File: config.mk
export PLATFORM = ihp-sg13g2
export DESIGN_NAME = secded_scrub_ctrl
export DESIGN_NICKNAME = d
export VERILOG_FILES = /design/src/rtl/secded_scrub_ctrl.sv
export SDC_FILE = /design/constraint.sdc
export NUM_CORES = 1
export LEC_CHECK = 0
export BUFFER_PORTS_ARGS = -buffer_cell sg13g2_buf_2
export CAP_MARGIN = 20
export CORE_AREA = 20 20 223 226
export CTS_CLUSTER_DIAMETER = 40
export DETAILED_ROUTE_END_ITERATION = 7
export DIE_AREA = 0 0 243 246
export PLACE_DENSITY = 0.71
export SETUP_SLACK_MARGIN = 0.4
export SLEW_MARGIN = 25
export SYNTH_ARGS = -nofsm -noshare
export SYNTH_HDL_FRONTEND = slang
export SYNTH_SLANG_ARGS = --single-unit
File: constraint.sdc
create_clock -name s_clk_i -period 1.5 [get_ports s_clk_i]
set_input_delay 0.3 -clock s_clk_i [delete_from_list [all_inputs] [get_ports s_clk_i]]
set_output_delay 0.3 -clock s_clk_i [all_outputs]
set_load 0.03 [all_outputs]
File: src/rtl/secded_scrub_ctrl.sv
`default_nettype none
// +--------------------------------------------------------------------------+
// | Module   : secded_scrub_ctrl                                              |
// | Purpose  : SECDED result consumer: scrub write-back queue, CE/UCE         |
// |            saturating counters, first-UCE capture and level interrupt.    |
// | Revision : 1.0 - initial release                                          |
// +--------------------------------------------------------------------------+
module secded_scrub_ctrl #(
  parameter int AW        = 32,
  parameter int DEPTH     = 2,
  parameter int CW        = 8,
  parameter int CE_THRESH = 16
) (
  input  logic          s_clk_i,
  input  logic          s_resetn_i,
  input  logic          s_rvalid_i,
  input  logic          s_error_i,
  input  logic          s_ce_i,
  input  logic [AW-1:0] s_raddr_i,
  input  logic [31:0]   s_rdata_i,
  input  logic [6:0]    s_rchecksum_i,
  output logic          s_scrub_valid_o,
  input  logic          s_scrub_ready_i,
  output logic [AW-1:0] s_scrub_addr_o,
  output logic [31:0]   s_scrub_data_o,
  output logic [6:0]    s_scrub_checksum_o,
  output logic [CW-1:0] s_ce_cnt_o,
  output logic [CW-1:0] s_uce_cnt_o,
  output logic          s_uce_valid_o,
  output logic [AW-1:0] s_uce_addr_o,
  output logic          s_drop_o,
  input  logic          s_clr_i,
  output logic          s_irq_o
);

  localparam int              c_PW      = $clog2(DEPTH + 1);
  localparam int              c_IW      = (DEPTH > 1) ? $clog2(DEPTH) : 1;
  localparam logic [CW-1:0]   c_CNT_MAX = '1;
  localparam logic [c_PW-1:0] c_DEPTH   = c_PW'(DEPTH);
  localparam logic [c_IW-1:0] c_LAST    = c_IW'(DEPTH - 1);

  // Scrub queue storage: circular buffer with per-slot valid bits for dedup
  logic [AW-1:0]    r_addr [DEPTH];
  logic [31:0]      r_data [DEPTH];
  logic [6:0]       r_csum [DEPTH];
  logic [DEPTH-1:0] r_vld;
  logic [c_IW-1:0]  r_rd_ptr;
  logic [c_IW-1:0]  r_wr_ptr;
  logic [c_PW-1:0]  r_count;

  logic [CW-1:0]    r_ce_cnt;
  logic [CW-1:0]    r_uce_cnt;
  logic             r_uce_valid;
  logic [AW-1:0]    r_uce_addr;
  logic             r_drop;
  logic             r_irq;

  logic             w_ce;
  logic             w_uce;
  logic             w_pop;
  logic             w_full;
  logic [DEPTH-1:0] w_hit;
  logic             w_dup;
  logic             w_push;
  logic             w_drop;

  logic [CW-1:0]    w_ce_base;
  logic [CW-1:0]    w_uce_base;
  logic [CW-1:0]    w_ce_nxt;
  logic [CW-1:0]    w_uce_nxt;
  logic             w_uv_nxt;
  logic [AW-1:0]    w_ua_nxt;
  logic             w_thr;
  logic             w_irq_nxt;

  function automatic logic [c_IW-1:0] f_inc(input logic [c_IW-1:0] p);
    return (p == c_LAST) ? '0 : p + 1'b1;
  endfunction

  assign w_ce   = s_rvalid_i & s_error_i & s_ce_i;
  assign w_uce  = s_rvalid_i & s_error_i & ~s_ce_i;
  assign w_pop  = (r_count != '0) & s_scrub_ready_i;
  assign w_full = (r_count == c_DEPTH);

  // Dedup looks at every entry valid at the start of the cycle, head included
  for (genvar i = 0; i < DEPTH; i++) begin : g_dup
    assign w_hit[i] = r_vld[i] & (r_addr[i] == s_raddr_i);
  end
  assign w_dup  = |w_hit;

  assign w_drop = w_ce & ~w_dup & w_full & ~w_pop;
  assign w_push = w_ce & ~w_dup & (~w_full | w_pop);

  always_ff @(posedge s_clk_i) begin
    if (!s_resetn_i) begin
      for (int i = 0; i < DEPTH; i++) begin
        r_addr[i] <= '0;
        r_data[i] <= '0;
        r_csum[i] <= '0;
      end
      r_vld    <= '0;
      r_rd_ptr <= '0;
      r_wr_ptr <= '0;
      r_count  <= '0;
    end else begin
      if (w_pop) begin
        r_vld[r_rd_ptr] <= 1'b0;
        r_rd_ptr        <= f_inc(r_rd_ptr);
      end
      // Set after clear: a full queue may pop and push the same slot
      if (w_push) begin
        r_addr[r_wr_ptr] <= s_raddr_i;
        r_data[r_wr_ptr] <= s_rdata_i;
        r_csum[r_wr_ptr] <= s_rchecksum_i;
        r_vld[r_wr_ptr]  <= 1'b1;
        r_wr_ptr         <= f_inc(r_wr_ptr);
      end
      r_count <= r_count + c_PW'(w_push) - c_PW'(w_pop);
    end
  end

  // Clear applies first, so a same-cycle event lands on a zeroed state
  always_comb begin
    w_ce_base  = s_clr_i ? '0 : r_ce_cnt;
    w_uce_base = s_clr_i ? '0 : r_uce_cnt;
    w_ce_nxt   = w_ce_base;
    w_uce_nxt  = w_uce_base;
    if (w_ce && (w_ce_base != c_CNT_MAX)) begin
      w_ce_nxt = w_ce_base + 1'b1;
    end
    if (w_uce && (w_uce_base != c_CNT_MAX)) begin
      w_uce_nxt = w_uce_base + 1'b1;
    end
    w_uv_nxt = s_clr_i ? 1'b0 : r_uce_valid;
    w_ua_nxt = s_clr_i ? '0 : r_uce_addr;
    if (w_uce && !w_uv_nxt) begin
      w_uv_nxt = 1'b1;
      w_ua_nxt = s_raddr_i;
    end
    w_thr     = (CE_THRESH != 0) && (32'(w_ce_nxt) >= 32'(CE_THRESH));
    w_irq_nxt = w_uv_nxt | w_thr;
  end

  always_ff @(posedge s_clk_i) begin
    if (!s_resetn_i) begin
      r_ce_cnt    <= '0;
      r_uce_cnt   <= '0;
      r_uce_valid <= 1'b0;
      r_uce_addr  <= '0;
      r_drop      <= 1'b0;
      r_irq       <= 1'b0;
    end else begin
      r_ce_cnt    <= w_ce_nxt;
      r_uce_cnt   <= w_uce_nxt;
      r_uce_valid <= w_uv_nxt;
      r_uce_addr  <= w_ua_nxt;
      r_drop      <= w_drop;
      r_irq       <= w_irq_nxt;
    end
  end

  assign s_scrub_valid_o    = (r_count != '0);
  assign s_scrub_addr_o     = r_addr[r_rd_ptr];
  assign s_scrub_data_o     = r_data[r_rd_ptr];
  assign s_scrub_checksum_o = r_csum[r_rd_ptr];
  assign s_ce_cnt_o         = r_ce_cnt;
  assign s_uce_cnt_o        = r_uce_cnt;
  assign s_uce_valid_o      = r_uce_valid;
  assign s_uce_addr_o       = r_uce_addr;
  assign s_drop_o           = r_drop;
  assign s_irq_o            = r_irq;

endmodule
`default_nettype wire

==> flow_metrics.tcl <==
set metrics [dict create \
    drt-initial-drc-count 460 \
    taps 0 \
    fin_worst_skew_ns 0.0172 \
    nNetsFinal 1885 \
    crit_type "flop to flop" \
    drc 0 \
    initial_core_util 0.470 \
    switchingPower_mw 2.30 \
    min_from "s_rdata_i[0]" \
    crit_arrival_ns 1.87 \
    grt_pass1_wl_um 66300 \
    cpMaxStageDelayCell "nor4_2" \
    violations "fanout limit, setup timing" \
    grt_max_degree 17 \
    cts_num_sinks 200 \
    synthFlopType "dfrbpq_1" \
    status "complete, but fails checks" \
    ys_seq_elements 200 \
    required_ns 1.75 \
    cp_max_fo 6 \
    power.share.switching 0.172 \
    port_buffers 200 \
    gp_congestion 0.537 \
    wl_per_cell_um 24.9 \
    htree_levels 5 \
    tightest_slew_ns 0.270 \
    die_area_sq_um 59800 \
    p_leak_nw 1070 \
    rows 53 \
    antenna_cells 0 \
    core_sq_um 40600 \
    whs_path_depth 3 \
    power_density_nw_per_um2 488 \
    drv_slew 0 \
    ir_drop_mv 11.3 \
    synth_area_leaders "dfrbpq_1, o21ai_1, nand2_1, buf_8, xor2_1" \
    rsz0062_at_grt "true" \
    yosysWarnings 1 \
    netlist_area_sq_um 19100 \
    ios 201 \
    clk_pin_slew_ns 0.03 \
    path_buf_inv 3 \
    cp-start-kind "flop" \
    drive_above_1_share 0.286 \
    antenna_found_initial 0 \
    max_stage_delay_ns 0.21 \
    dpl.hpwl_um 33500 \
    fin_crit_sh 1.08 \
    fin_util 0.675 \
    fanout_violations 1 \
    hold_class "input pin to flop" \
    cp_cell_sequence "xor2_1, nor4_2, nand4_1, nor3_2, or3_2, o21ai_1, buf_4, buf_8, buf_16, o21ai_1" \
    clock_path_buffers 3 \
    num_vias 9257 \
    setup_slack_ns -0.120 \
    grt_pass1_vias 9498 \
    reg2reg_to "r_csum[1][4]" \
    routed_wl_um 45100 \
    syn_area_per_cell_sq_um 15.9 \
    areaGrowthSynthToFinish_pct 43.5 \
    hold_end "r_data[0][0]" \
    yosysSeqAreaShare 0.513 \
    drtPass1Iterations 5 \
    cts_tree "done" \
    postRouteAntennaNets 0 \
    synth_cells 1204 \
    clockPowerShare 0.363 \
    crit_top_cell "o21ai_1" \
    setup_viol_count_final 143 \
    root_buffer "buf_8" \
    finalCriticalPeriod_ns 1.62 \
    use_metal4 0.00250 \
    dp.cells 1709 \
    final_cell_mix "o21ai_1, buf_2, tiehi, inv_1, dfrbpq_1" \
    end_kind "flop" \
    die_x_um 243 \
    pwr-share-seq 0.553 \
    synth_top_area_frac 0.513 \
    synth_area_leader_cell "dfrbpq_1" \
    maxCapViolations 0 \
    synthDistinctLibCells 31 \
    comb_power_share 0.083 \
    vias_per_cell 5.11 \
    total_power_mw 13.4 \
    fin_cells 1813 \
    fp.dieH_um 246 \
    slew_headroom 0.892 \
    layout_commonest_cell "o21ai_1" \
    metal3_usage 0.156 \
    gr-usage-metal2 0.228 \
    crit_family "simple AND/OR/NAND/NOR gates" \
    reg2reg_from "r_addr[0][28]" \
    clock_latency_ns 0.38 \
    reg2reg_slack_ns -0.12 \
    overflow 0 \
    numCtsBuffers 49 \
    intPower_mw 11.1 \
    hold_viol_final 0 \
    grtUsageTotal 0.0951 \
    max_freq_mhz 617 \
    rr_worst_depth 10 \
    top_usage_layer "Metal2" \
]
sequential cells by signal, summed over array words and instances (netlist names), named ones only:
register       count
r_count            2
r_addr            64
s_irq_o            1
r_rd_ptr           1
s_ce_cnt_o         8
r_vld              2
r_data            64
s_uce_valid_o      1
r_wr_ptr           1
r_csum            14
s_uce_cnt_o        8
s_drop_o           1
s_uce_addr_o      32
cell usage after synthesis, drive strengths merged (2+ instances only):
| cell type | n |
|---|---|
| a21oi | 38 |
| and2 | 2 |
| and4 | 3 |
| buf | 103 |
| dfrbpq | 200 |
| inv | 181 |
| nand2 | 229 |
| nand2b | 2 |
| nand3 | 11 |
| nand3b | 4 |
| nand4 | 7 |
| nor2 | 54 |
| nor2b | 7 |
| nor3 | 40 |
| nor4 | 17 |
| o21ai | 219 |
| or2 | 3 |
| xnor2 | 9 |
| xor2 | 69 |
metal layers:
metal	routed length [um]	vias up
Metal5	13	-
Metal4	1380	2
Metal3	20200	194
Metal2	23500	4106
Metal1	-	4955
tightest hold or removal path, cell delays in order:
cell,delay (ns)
buf_2,0.06
nand2_1,0.03
o21ai_1,0.04
how the worst max path moves through the flow:
stage,depth (start not counted),endpoint,from
after floorplan,11,r_addr[1][10],s_raddr_i[22]
after global placement,10,r_data[0][18],s_raddr_i[28]
after detailed placement,10,r_data[0][16],s_raddr_i[28]
after CTS,9,r_addr[1][8],r_addr[0][28]
after global routing,11,r_csum[1][4],r_addr[1][0]
final,10,r_csum[1][4],r_addr[0][28]
final cells by class:
type | instances | area, sq um
fill | 1902 | 13200
sequential | 200 | 9830
multi-input combinational | 719 | 7040
timing repair buffer | 456 | 6500
clock buffer | 49 | 1500
tie | 200 | 1450
inverter | 181 | 1010
clock inverter | 8 | 43.5
repair_timing:
| action | 4_1_cts | 5_1_grt |
|---|---|---|
| pin swaps | 38 | 24 |
| hold buffers | 0 | 0 |
| resized for setup | 198 | 135 |
| setup buffers | 23 | 24 |
| endpoints found under the setup margin | 224 | 241 |
power groups by stage:
stage | Sequential, mW | Clock (mW) | Combinational (mW)
6_report | 7.39 | 4.86 | 1.11
5_1_grt | 7.40 | 5.14 | 1.19
4_1_cts | 7.39 | 4.90 | 0.987
3_5_place_dp | 7.46 | 0 | 0.820
3_3_place_gp | 7.45 | 0 | 0.811
2_1_floorplan | 7.47 | 0 | 0.560
kinds of logic (layout without fill, tap and decap cells):
group	Yosys count	in the layout	share of synthesized area
buf+inv	284	694	0.143
flops	200	200	0.513
mux	1	1	0.00105
compound gates	259	259	0.123
simple gates	381	381	0.160
other cells	1	200	0.000380
xor+xnor	78	78	0.0593
through the flow:
stage | cell area [sq um] | TNS, ns | hold slack (ns) | setup slack, ns
CTS | 26100 | -2.63 | 0.0501 | -0.0556
floorplan | 20700 | -4.18 | 0.272 | -0.0312
detailed placement | 22800 | -60.50 | 0.289 | -0.493
global route | 27400 | -22.70 | 0.0282 | -0.204
finish | 27400 | -6.55 | 0.0849 | -0.120
global placement | 22800 | -59.13 | 0.287 | -0.458
(Power assumes the default switching activity.)
